$ cat src/rtl/axis_uart_frame_parser.sv
// Byte-stream frame parser: SOF, LEN, payload, XOR checksum. The payload is forwarded as an
// AXI-stream packet, and every started packet is closed with tlast, including on an abort.
module axis_uart_frame_parser #(
  parameter logic [7:0]  SOF_BYTE       = 8'hA5,
  parameter int unsigned TIMEOUT_CYCLES = 100_000
) (
  input  logic       aclk,
  input  logic       areset,
  input  logic [7:0] s_axis_tdata,
  input  logic       s_axis_tvalid,
  output logic       s_axis_tready,
  input  logic       rx_err_pulse,
  output logic [7:0] m_axis_tdata,
  output logic       m_axis_tvalid,
  input  logic       m_axis_tready,
  output logic       m_axis_tlast,
  output logic       m_axis_tuser,
  output logic       frame_ok,
  output logic       frame_err,
  output logic [1:0] err_code
);
  localparam int            TW       = $clog2(TIMEOUT_CYCLES);
  localparam logic [TW-1:0] TMO_LAST = TW'(TIMEOUT_CYCLES - 1);
  localparam logic [1:0]    ERR_CSUM = 2'b01;
  localparam logic [1:0]    ERR_TMO  = 2'b10;
  localparam logic [1:0]    ERR_LINE = 2'b11;

  typedef enum logic [1:0] {ST_IDLE, ST_LEN, ST_PAYLOAD, ST_CSUM} state_t;
  state_t state, state_nxt;

  logic [7:0]    cnt, csum;
  logic [TW-1:0] tmo_cnt;
  logic [7:0]    out_data;
  logic          out_last, out_user, out_full, out_hold;
  logic          got_payload, term_pending;
  logic          s_ready, accept, pop, in_frame, tmo_hit, abort;
  logic [1:0]    abort_code;

  assign m_axis_tvalid = out_full && !out_hold;
  assign m_axis_tdata  = out_data;
  assign m_axis_tlast  = out_last;
  assign m_axis_tuser  = out_user;
  assign s_axis_tready = s_ready && !areset;
  assign pop           = m_axis_tvalid && m_axis_tready;
  assign in_frame      = (state != ST_IDLE);
  assign tmo_hit       = (tmo_cnt == TMO_LAST);

  // NOTE: sequential state uses non-blocking assignments so every flop samples pre-edge values.
  always_ff @(posedge aclk) begin
    if (areset) state <= ST_IDLE;
    else        state <= state_nxt;
  end

  // NOTE: every variable gets a default first, so no path through this block can infer a latch.
  always_comb begin
    state_nxt  = state;
    s_ready    = 1'b0;
    abort      = 1'b0;
    abort_code = ERR_LINE;
    if (!term_pending) begin
      if (state == ST_PAYLOAD) s_ready = !out_full || pop;
      else                     s_ready = 1'b1;
    end
    accept = s_axis_tvalid && s_ready;
    // A line error beats a byte accepted in the same cycle; an accepted byte beats the timeout.
    if (in_frame && rx_err_pulse) begin
      abort      = 1'b1;
      abort_code = ERR_LINE;
    end else if (in_frame && tmo_hit && !accept) begin
      abort      = 1'b1;
      abort_code = ERR_TMO;
    end
    if (abort) begin
      state_nxt = ST_IDLE;
    end else if (accept) begin
      unique case (state)
        ST_IDLE:    if (s_axis_tdata == SOF_BYTE) state_nxt = ST_LEN;
        ST_LEN:     state_nxt = (s_axis_tdata == 8'd0) ? ST_CSUM : ST_PAYLOAD;
        ST_PAYLOAD: if (cnt == 8'd1) state_nxt = ST_CSUM;
        ST_CSUM:    state_nxt = ST_IDLE;
      endcase
    end
  end

  always_ff @(posedge aclk) begin
    if (areset) begin
      cnt          <= '0;
      csum         <= '0;
      tmo_cnt      <= '0;
      out_data     <= '0;
      out_last     <= 1'b0;
      out_user     <= 1'b0;
      out_full     <= 1'b0;
      out_hold     <= 1'b0;
      got_payload  <= 1'b0;
      term_pending <= 1'b0;
      frame_ok     <= 1'b0;
      frame_err    <= 1'b0;
      err_code     <= '0;
    end else begin
      frame_ok  <= 1'b0;
      frame_err <= 1'b0;

      if (!in_frame || accept || abort)   tmo_cnt <= '0;
      else if (!s_axis_tvalid)            tmo_cnt <= tmo_cnt + TW'(1);

      if (pop) begin
        out_full     <= 1'b0;
        term_pending <= 1'b0;
      end

      if (abort) begin
        frame_err   <= 1'b1;
        err_code    <= abort_code;
        got_payload <= 1'b0;
        if (got_payload) begin
          // Close the open packet: retag the resident byte, or inject an empty bad beat.
          term_pending <= 1'b1;
          out_last     <= 1'b1;
          out_user     <= 1'b1;
          out_hold     <= 1'b0;
          if (!(out_full && !pop)) begin
            out_data <= 8'h00;
            out_full <= 1'b1;
          end
        end
      end else if (accept) begin
        unique case (state)
          ST_IDLE: begin
            if (s_axis_tdata == SOF_BYTE) begin
              csum        <= '0;
              got_payload <= 1'b0;
            end
          end
          ST_LEN: begin
            cnt  <= s_axis_tdata;
            csum <= s_axis_tdata;
          end
          ST_PAYLOAD: begin
            out_data    <= s_axis_tdata;
            out_last    <= 1'b0;
            out_user    <= 1'b0;
            out_full    <= 1'b1;
            out_hold    <= (cnt == 8'd1);
            csum        <= csum ^ s_axis_tdata;
            cnt         <= cnt - 8'd1;
            got_payload <= 1'b1;
          end
          ST_CSUM: begin
            if (out_hold) begin
              out_hold <= 1'b0;
              out_last <= 1'b1;
              out_user <= (s_axis_tdata != csum);
            end
            if (s_axis_tdata == csum) begin
              frame_ok <= 1'b1;
            end else begin
              frame_err <= 1'b1;
              err_code  <= ERR_CSUM;
            end
          end
        endcase
      end
    end
  end
endmodule

$ cat config.mk
export PLATFORM = asap7
export DESIGN_NAME = axis_uart_frame_parser
export DESIGN_NICKNAME = d
export VERILOG_FILES = /design/src/rtl/axis_uart_frame_parser.sv
export SDC_FILE = /design/constraint.sdc
export NUM_CORES = 1
export LEC_CHECK = 0
export BUFFER_PORTS_ARGS = -buffer_cell BUFx2_ASAP7_75t_R
export CAP_MARGIN = 5
export CORE_UTILIZATION = 36
export CORNER = WC
export CTS_CLUSTER_SIZE = 25
export DETAILED_ROUTE_END_ITERATION = 16
export HOLD_SLACK_MARGIN = 3.0
export PLACE_DENSITY_LB_ADDON = 0.25
export SETUP_SLACK_MARGIN = 50.0
export SLEW_MARGIN = 40
export SYNTH_ARGS = -nofsm -noshare
export SYNTH_HDL_FRONTEND = slang
export SYNTH_SLANG_ARGS = --single-unit
export TNS_END_PERCENT = 50
$ cat constraint.sdc
# times in ps, capacitances in fF
create_clock -name aclk -period 460 [get_ports aclk]
set_input_delay 69 -clock aclk [delete_from_list [all_inputs] [get_ports aclk]]
set_output_delay 69 -clock aclk [all_outputs]
set_load 0.5 [all_outputs]
After elaboration in Yosys (flattened, before gate mapping)
Cells that the tools add are included.

storage, ports and cells
  bits in registers = 53
  input port bits = 13

cells by class
  add/subtract/negate cells = 2
  equality and inequality tests = 14
  muxes and demuxes = 51
  bitwise gates (word level) = 4
  reduce and logical (&&, ||, !) cells = 38

operator list
  cell                                                                    number
  8-bit 2-to-1 mux                                                        6
  1-bit 2-to-1 mux                                                        32
  8-bit case mux with 3 select lines                                      1
  17-bit by 1-bit adder with 17-bit output (second input constant)        1
  17-bit equality test (second input constant)                            1
  8-bit case mux with 2 select lines                                      1
  3-bit AND reduction                                                     5
  2-bit 2-to-1 mux                                                        6
  4-bit AND reduction                                                     3
  2-bit nonzero test                                                      6
  8-bit by 1-bit equality test with 1-bit output (second input constant)  1
  8-bit equality test                                                     1
  8-bit equality test (second input constant)                             1
  1-bit logical AND                                                       8
  8-bit zero test                                                         1
  2-bit != test (second input constant)                                   4
  8-bit != test                                                           1
  1-bit case mux with 2 select lines                                      4
  2-bit case mux with 4 select lines                                      1
  8-bit by 1-bit subtractor with 8-bit output (second input constant)     1
  8-bit bitwise XOR                                                       1
  1-bit zero test                                                         6
  3-bit nonzero test                                                      2
  2-bit equality test (second input constant)                             2
  8 further kinds                                                         13

Longest topological paths before layout
Gate-level depths: netlist of run 1.

  depth after elaboration = 13
  depth in mapped cells = 7
  depth with buffers taken out = 6

Worst setup path before layout of run 1
No wires, ideal clock.

  path type = flip-flop to flip-flop
  start = register tmo_cnt[0]
  end = register tmo_cnt[16]
  library setup time = 28.2 ps
  arrival time = 479.6 ps
  data required time = 431.8 ps
  path slack = -47.8 ps
  stages on the path, launching flop included = 7
  buffers on the path = 0
  cells stage by stage = DFFHQNx1 > OR5x1 > OR5x1 > OR3x1 > OR3x1 > XOR2x2 > AND2x2

between the ends
  longest elaborated chain between the ends = 7

RTL lines
  item                                 RTL line  text
  start, declared                      32        logic [TW-1:0] tmo_cnt;
  start signal, assigned               105       else if (!s_axis_tvalid) tmo_cnt <= tmo_cnt + TW'(1);
  17-bit equality test                 46        assign tmo_hit = (tmo_cnt == TMO_LAST);
  1-bit logical AND (2 in series)      69        end else if (in_frame && tmo_hit && !accept) begin
  1-bit 2-to-1 mux                     69
  1-bit 2-to-1 mux                     66        if (in_frame && rx_err_pulse) begin
  1-bit logical OR                     104       if (!in_frame || accept || abort) tmo_cnt <= '0;
  2-bit OR reduction (no source line)  --

Several ways; a longest one is shown, not always the timed one.
A chain may end at the register's enable or synchronous reset.

Worst setup path in the final report of run 1
  start = register tmo_cnt[2]
  end = register tmo_cnt[16]

Same word-level chain as after synthesis.

==> impl_metrics.csv, run 1 <==
group,metric,value,unit
placement,dp_slack,-12.8,ps
clocking,cts_tree,"built",
routing,first_pass_iters,4,
clocking,cts_buffers,5,
pwr,peakVddDrop,2.11,mV
worst_setup_path,cp-end-kind,"flop",
finish,num-fill-cells,606,
worst_setup_path,cp_max_fo,5,
routing,dr.first_iter.drc_count,49,
timing,period_minus_slack,464,ps
worst_setup_path,worstSetupPathType,"reg2reg",
clocking,htreeDepth,2,
synth,ys_seq_elements,53,
synth,synthCells,356,
synth,synth_compound_gate_area_share,17.6,%
timing,layout_worst_path_cycle_share,101,%
synth,synth.top_cell.area_share,35.1,%
synth,synth_comb_area_leader,"simple AND/OR/NAND/NOR gates",
routing,vias,3512,
synth,yosys-top-cells-count,"DFFHQNx1, INVx1, AND3x1",
floorplanning,ios,29,
pwr,power.total,181,uW
synth,synth_fa_ha_area_share,0,%
timing,fin_ws,-3.60,ps
routing,post_drt_wl_per_cell,1.86,um
clocking,cts_buffer_depth,2,
synth,synth_fp_nets,369,
worst_setup_path,required,535,ps
grt,first_global_vias,3347,
routing,avgViaCountPerCell,6.77,
clocking,clock-sinks,53,
synth,yosys.area.top_type,"DFFHQNx1",
placement,gp_congestion,0.530,
finish,final_net_count,451,
synth,synth_xor_area_share,4.40,%
floorplanning,initial_core_util,37.1,%
synth,async_flop_share,0,%
grt,grt_usage,7.08,%
synth,synth-simple-area-share,35.5,%
timing,report.final.slew_viol_count,0,
finish,drive_gt1_share,38.3,%
placement,portBuffers,28,
synth,syn_avg_cell_area,0.124,um2
clocking,clock_latency,89,ps
floorplanning,die_h,13.1,um
synth,synthFlopType,"DFFHQNx1",
timing,worst-slew-pin-transition,121,ps
synth,ys_warn_count,1,
floorplanning,die-area,171,um2
timing,hold_viol_final,0,
run_status,status,"finished, violations left",
routing,antenna_left,0,
clocking,path_clk_slew,50,ps
synth,synthTopCellsByArea,"DFFHQNx1, AND4x1, AND3x1",
finish,syn2layout_area_growth,26.0,%
floorplanning,core_area,119,um2
routing,drt-total-wl,964,um
grt,grt_overflow_total,0,
job,cap_violations,0,
clocking,cts_root_buffer,"BUFx4",
pwr,leakagePower,0.776,uW
min_path,hp-class,"in2reg",
run_status,violations,"setup timing",
synth,synth_cell_types,29,
worst_setup_path,worstSetupStartpointType,"flop",
timing,fin_skew,7.22,ps
synth,yosysMostFrequentCell,"DFFHQNx1",
timing,fmax,2160,MHz
finish,antenna_cells,0,
synth,syn_area,44.1,um2
synth,synth.yosys.seq_area_share,35.1,%
worst_setup_path,critPathArrivalTime,538,ps
timing,maxSlewHeadroom,62.1,%
timing,finalSetupViolations,9,
grt,grt_max_degree,36,
floorplanning,die_w,13.1,um
placement,dp_hpwl,689,um
grt,grt_pass1_wl,1.56,mm
pwr,power-per-cell-area,3260,nW/um2
routing,drc,0,
floorplanning,rows,40,
timing,rsz0062_at_grt,"true",
-- flip-flops by register name, summed over array words and instances, names as in the netlist --
| register | count |
|---|---|
| tmo_cnt | 17 |
| frame_ok | 1 |
| out_hold | 1 |
| m_axis_tdata | 8 |
| out_full | 1 |
| m_axis_tlast | 1 |
| csum | 8 |
| cnt | 8 |
| frame_err | 1 |
| got_payload | 1 |
| state | 2 |
| err_code | 2 |
| term_pending | 1 |
| m_axis_tuser | 1 |
-- worst paths after layout --
kind / from / depth (start not counted) / slack [ps] / end
max: tmo_cnt[2] / 6 / -4 / tmo_cnt[16]
min: m_axis_tready / 3 / 20 / term_pending
max reg2reg: tmo_cnt[2] / 6 / -4 / tmo_cnt[16]
min reg2reg: m_axis_tuser / 1 / 86 / m_axis_tuser
-- power breakdown --
group | internal (uW) | switching [uW] | total [uW]
logic | 6.20 | 8.34 | 15.2
clock network | 19.7 | 39.5 | 59.2
registers | 107 | 0.0801 | 107
-- metrics by stage --
stage	cell area (um2)	hold slack, ps	setup TNS, ps	utilization [%]	instances
floorplan	44.2	79.1	-133	-	356
finish	55.5	19.8	-18.8	46.7	519
global route	55.5	16.1	-191	46.7	519
detailed placement	50.6	86.2	-42.7	42.5	489
global placement	50.6	86.1	-20.2	42.5	489
CTS	54.6	18.4	-25.4	45.9	512
-- worst max-delay path: stages (launching register included) --
cell,delay [ps]
DFFHQNx1,89
OR5x1,82
OR5x1,81
OR3x1,62
OR3x1,56
XOR2x2,52
AND2x2,28
-- per-layer routing --
metal,wire (um),track usage [%]
M6,0,0
M2,398,16.3
M4,62,1.88
M5,27,1.99
M3,476,14.2
M7,0,0
-- area by class of cell --
cell class / instances / area (um2) / area share (%)
tap: 80 / 2.33 / 4.20
multi-input combinational: 241 / 26.6 / 48.0
clock buffer: 5 / 0.510 / 0.919
inverter: 42 / 1.85 / 3.33
clock inverter: 3 / 0.758 / 1.36
timing repair buffer: 95 / 8.00 / 14.4
sequential: 53 / 15.5 / 27.8
-- cell usage in the layout, fill, tap and decap left out, drive strengths merged, types with 7 or more instances in the layout --
| master | netlist | final |
|---|---|---|
| OR4 | 17 | 17 |
| BUF | 20 | 100 |
| NOR3 | 7 | 7 |
| AND2 | 15 | 15 |
| NOR2 | 20 | 20 |
| DFFHQN | 53 | 53 |
| NAND2 | 22 | 22 |
| XOR2 | 11 | 11 |
| OR2 | 10 | 10 |
| AOI21 | 8 | 8 |
| OR3 | 13 | 13 |
| INV | 42 | 43 |
| AND3 | 23 | 23 |
| AND4 | 21 | 21 |
| OAI21 | 10 | 10 |
| AND5 | 8 | 8 |
| OA21 | 13 | 13 |
| AO21 | 19 | 19 |
-- timing repair --
| action | 4_1_cts | 5_1_grt |
|---|---|---|
| hold buffers | 0 | 0 |
| cloned | 2 | 0 |
| pin swaps | 37 | 14 |
| setup endpoints to repair | 48 | 53 |
| hold endpoints to repair | 0 | 0 |
| setup buffers | 13 | 5 |
| resized for setup | 29 | 6 |
-- logic make-up after synthesis --
| kind of cell | count (synthesis) |
|---|---|
| buffers and inverters | 62 |
| AND/OR/NAND/NOR | 162 |
| flip-flops | 53 |
| AO/OA/AOI/OAI | 67 |
| XOR/XNOR | 12 |
Note: power is estimated with default switching activity, not from simulation.
==> run 2: changes to the inputs <==
Clock period 460 ps to 513 ps, I/O delays scaled along.
==> run 2 against run 1 <==
Clock skew is 0.40 ps lower. Worst hold slack better by 8.2 ps. Flip-flop and latch count stayed put. The run now ends clean. Register-to-register slack better by 52 ps. Die area stayed put. Non-clock buffer count is 32 lower. Power is 9.7% lower. Utilization is 3.5 points lower. Global-route usage is 0.40 points lower. Sequential power is 10% lower. Wire length is 6.4% lower. Critical endpoint is now s_axis_tready. Highest routed layer unchanged.
==> impl_metrics.csv, run 2 (synthesis results as in run 1) <==
group,metric,value,unit
clocking,cts_buffer_depth,2,
clocking,htreeDepth,2,
pwr,pwr-share-clk,34.0,%
grt,first_global_vias,3103,
worst_setup_path,required,436,ps
timing,fin_ws,47.0,ps
finish,final_cell_mix,"BUFx2, DFFHQNx1, INVx1",
worst_setup_path,cpPeakStageDelay,120,ps
worst_setup_path,worstSetupPathType,"reg2out",
run_status,status,"complete, no violations",
routing,post_drt_wl_per_cell,1.85,um
timing,period_minus_slack,466,ps
timing,maxSlewHeadroom,68.7,%
pwr,p_seq_share,58.5,%
clocking,postCtsHoldBufs,0,
grt,grt_usage,6.68,%
routing,drc,0,
worst_setup_path,cp_cell_sequence,"INVx2, NAND2x2, OA211x2, BUFx2",
floorplanning,initial_core_util,37.1,%
timing,worst-slew-pin-transition,100,ps
clocking,clock-sinks,53,
pwr,comb_power_share,7.5,%
finish,antenna_cells,0,
routing,dr.first_iter.drc_count,59,
placement,portBuffers,28,
clocking,cts_root_buffer,"BUFx4",
routing,antenna_left,0,
finish,largest_reg_flops,17,
floorplanning,die-area,171,um2
timing,fmax,2150,MHz
floorplanning,die_w,13.1,um
finish,drive_gt1_share,32.4,%
grt,grt_pass1_wl,1.45,mm
timing,fin_skew,6.81,ps
worst_setup_path,cp_max_fo,9,
clocking,clock_latency,90,ps
placement,dp_slack,19.8,ps
floorplanning,rows,40,
pwr,leakagePower,0.680,uW
clocking,cts_buffers,5,
pwr,p_int,123,uW
timing,finalSetupViolations,0,
routing,avgViaCountPerCell,6.83,
finish,design_area,51.3,um2
job,cap_violations,0,
timing,rsz0062_at_grt,"true",
timing,layout_worst_path_cycle_share,90.8,%
pwr,switchingPower,40.3,uW
finish,num-fill-cells,617,
placement,dp_hpwl,634,um
finish,registers.top_by_ff_count,"tmo_cnt",
finish,final_net_count,419,
worst_setup_path,worstSetupStartpointType,"flop",
min_path,hp-class,"in2reg",
worst_setup_path,critPathArrivalTime,389,ps
worst_setup_path,cp_top_family,"flip-flops",
floorplanning,ios,29,
grt,grt_overflow_total,0,
finish,final_common_cell,"BUFx2",
pwr,power-per-cell-area,3190,nW/um2
routing,vias,3327,
worst_setup_path,path_buf_inv,2,
routing,drt-total-wl,902,um
grt,grt_max_degree,36,
finish,syn2layout_area_growth,16.4,%
placement,detailed_place.area,48.3,um2
worst_setup_path,cp-end-kind,"primary output",
placement,gp_congestion,0.545,
pwr,swShare,24.6,%
clocking,path_clk_slew,45,ps
timing,hold_viol_final,0,
routing,first_pass_iters,4,
timing,report.final.slew_viol_count,0,
pwr,peakVddDrop,1.99,mV
floorplanning,core_area,119,um2
clocking,cts_tree,"built",
floorplanning,die_h,13.1,um
timing,setup_tns,0,ps
worst_setup_path,slowest_stage,"DFFHQNx1",
run 2: path summary, 6_finish.rpt:
check,from,to,slack (ps),cells after the start
setup / recovery,state[1],s_axis_tready,47,4
hold / removal,m_axis_tready,term_pending,28,3
setup reg to reg,tmo_cnt[2],tmo_cnt[16],49,6
hold reg to reg,m_axis_tuser,m_axis_tuser,86,1
run 2: final cells by class:
class	instances	area (um2)	area share [%]
multi-input combinational	241	25.5	49.7
sequential	53	15.5	30.1
timing repair buffer	63	5.04	9.83
tap	80	2.33	4.54
inverter	42	1.87	3.64
clock buffer	6	0.714	1.39
clock inverter	2	0.394	0.767
run 2: worst min-delay path, cell delays in order:
cell and delay, ps:
BUFx2 24, AO21x1 29, AOI21x1 13
run 2: per-layer routing:
| layer | global-route usage (%) | vias to the layer above | routed length (um) | part of all wire, % |
|---|---|---|---|---|
| M1 | - | 1356 | - | - |
| M2 | 15.5 | 1804 | 370 | 41 |
| M3 | 13.0 | 138 | 435 | 48 |
| M4 | 2.31 | 29 | 67 | 7.4 |
| M5 | 1.75 | 0 | 28 | 3.1 |
| M6 | 0 | 0 | 0 | 0 |
| M7 | 0 | - | 0 | 0 |
run 2: metrics by stage:
stage | hold WS (ps) | util, % | total power [uW] | instances
3_5_place_dp | 87.6 | 40.6 | 111 | 460
5_1_grt | 24.6 | 43.1 | 168 | 487
6_report | 28.0 | 43.1 | 164 | 487
3_3_place_gp | 85.8 | 40.6 | 111 | 460
4_1_cts | 26.7 | 42.1 | 164 | 476
2_1_floorplan | 82.5 | - | 108 | 356
run 2: power by group through the flow:
stage | clock [uW] | combinational (uW) | sequential [uW]
final | 55.6 | 12.3 | 95.8
after global routing | 59.3 | 12.8 | 95.8
after CTS | 56.4 | 11.4 | 95.7
after detailed placement | 0 | 11.4 | 100
after global placement | 0 | 11.3 | 100
after floorplan | 0 | 7.53 | 100
run 2: what timing repair did:
action,4_1_cts,5_1_grt
setup buffers,8,7
pin swaps,5,2
endpoints found under the setup margin,25,27
resized for setup,3,5
gates cloned,0,0
==> run 3: changes to the inputs <==
Settings changed: RECOVER_POWER from default to 25, SKIP_CTS_REPAIR_TIMING from default to 1.
==> run 3 against run 2 <==
Combinational power about the same. Clock power hardly changed. Highest routed layer unchanged. Clock skew shrank 0.26 ps. Worst setup slack got worse by 1.4 ps. Largest power group unchanged. Sequential share of layout area is 0.30 points lower. Critical path type is now reg2reg. Count of clock-buffer cells in the layout did not move. Flip-flop and latch count unchanged.
==> impl_metrics.csv, run 3 (synthesis results as in run 1) <==
group,metric,value,unit
run_status,status,"complete, no violations",
worst_setup_path,regToRegSetupSlack,46,ps
timing,worst-slew-pin-transition,99.0,ps
clocking,cts_tree,"built",
worst_setup_path,rr_worst_depth,6,
placement,gp_congestion,0.545,
grt,first_global_vias,3052,
finish,final_common_cell,"BUFx2",
worst_setup_path,cp_max_fo,4,
clocking,path_clk_slew,48,ps
finish,drive_gt1_share,33.4,%
routing,first_pass_iters,4,
pwr,peakVddDrop,1.99,mV
finish,largest_reg_flops,17,
timing,hold_viol_final,0,
routing,drt-total-wl,921,um
clocking,clock_latency,89,ps
worst_setup_path,cp-end-kind,"flop",
job,cap_violations,0,
timing,maxSlewHeadroom,69.0,%
finish,registers.top_by_ff_count,"tmo_cnt",
finish,stdcell_count,493,
floorplanning,core_area,119,um2
routing,vias,3350,
clocking,cts_buffer_depth,2,
finish,syn2layout_area_growth,17.6,%
timing,rsz0062_at_grt,"true",
worst_setup_path,critPathArrivalTime,543,ps
floorplanning,die_w,13.1,um
routing,antenna_left,0,
timing,fmax,2140,MHz
worst_setup_path,cp-endpoint,"tmo_cnt[16]",
clocking,cts_buffers,5,
placement,portBuffers,28,
finish,antenna_cells,0,
routing,dr.first_iter.drc_count,64,
timing,layout_worst_path_cycle_share,91.1,%
timing,fin_skew,6.56,ps
floorplanning,initial_core_util,37.1,%
worst_setup_path,cpPeakStageDelay,98,ps
floorplanning,ios,29,
grt,grt_max_degree,36,
finish,final_cell_mix,"BUFx2, DFFHQNx1, INVx1",
placement,dp.cells,460,
pwr,power.total,163,uW
worst_setup_path,cp_cell_sequence,"OR5x1, OR5x1, OR3x1, OR3x1, XOR2x2, AND2x2",
worst_setup_path,path_depth,6,
routing,post_drt_wl_per_cell,1.87,um
grt,grt_usage,6.57,%
floorplanning,die_h,13.1,um
clocking,cts_root_buffer,"BUFx4",
pwr,leakagePower,0.693,uW
pwr,power-per-cell-area,3150,nW/um2
grt,grt_pass1_wl,1.42,mm
timing,setup_tns,0,ps
worst_setup_path,cp_top_family,"simple AND/OR/NAND/NOR gates",
worst_setup_path,required,588,ps
clocking,htreeDepth,2,
timing,period_minus_slack,467,ps
timing,report.final.slew_viol_count,0,
clocking,clock-sinks,53,
timing,finalSetupViolations,0,
worst_setup_path,worstSetupStartpointType,"flop",
worst_setup_path,path_buf_inv,0,
worst_setup_path,r2r_end,"tmo_cnt[16]",
worst_setup_path,reg2reg_from,"tmo_cnt[3]",
min_path,hp-class,"in2reg",
worst_setup_path,startpoint,"tmo_cnt[3]",
routing,drc,0,
routing,avgViaCountPerCell,6.80,
worst_setup_path,worstSetupPathType,"reg2reg",
grt,grt_overflow_total,0,
worst_setup_path,slowest_stage,"DFFHQNx1",
floorplanning,rows,40,
floorplanning,die-area,171,um2
finish,final_net_count,425,
placement,dp_hpwl,634,um
run 3: cell types whose count changed in the layout (fill, tap and decap cells not counted):
cell / change
BUFx2: +4
BUFx3: +1
NAND2x2: +1
run 3: worst min-delay path by stage:
stage	slack (ps)	from	depth (start not counted)	end
final	28	m_axis_tready	3	term_pending
after global routing	25	m_axis_tready	3	term_pending
after CTS	27	m_axis_tready	3	term_pending
after detailed placement	88	m_axis_tuser	1	m_axis_tuser
after global placement	86	m_axis_tuser	1	m_axis_tuser
after floorplan	82	m_axis_tuser	1	m_axis_tuser
run 3: tightest hold or removal path: cells and delay by family:
| kind | cells | cell delay (ps) |
|---|---|---|
| compound gates | 2 | 42 |
| buf+inv | 1 | 24 |
run 3: layer usage:
layer	routed length, um	global-route usage [%]
M6	0	0
M7	0	0
M2	370	15.2
M3	448	12.8
M5	30	1.75
M4	72	2.31
run 3: power breakdown:
group          switching, uW  internal, uW  leakage, uW
combinational           6.84          4.94        0.545
sequential            0.0711          95.5        0.133
clock                   33.2          22.2       0.0154
total                   40.1           123        0.693
run 3: layout make-up:
cell class	instances	area, um2
fillers	620	67.1
multi-input cells	242	25.7
flip-flops and latches	53	15.5
repair buffers	68	5.42
well taps	80	2.33
inverters	42	1.87
clock buffers	6	0.714
clock inverters	2	0.394
run 3: through the flow:
stage / cell area (um2) / hold slack [ps] / utilization, % / setup WS [ps]
2_1_floorplan: 44.1 / 82.5 / - / 8.14
4_1_cts: 49.4 / 26.7 / 41.5 / 4.99
6_report: 51.9 / 28.2 / 43.6 / 45.6
3_3_place_gp: 48.3 / 85.8 / 40.6 / 27.0
5_1_grt: 51.9 / 24.6 / 43.6 / 34.5
3_5_place_dp: 48.3 / 87.6 / 40.6 / 19.8
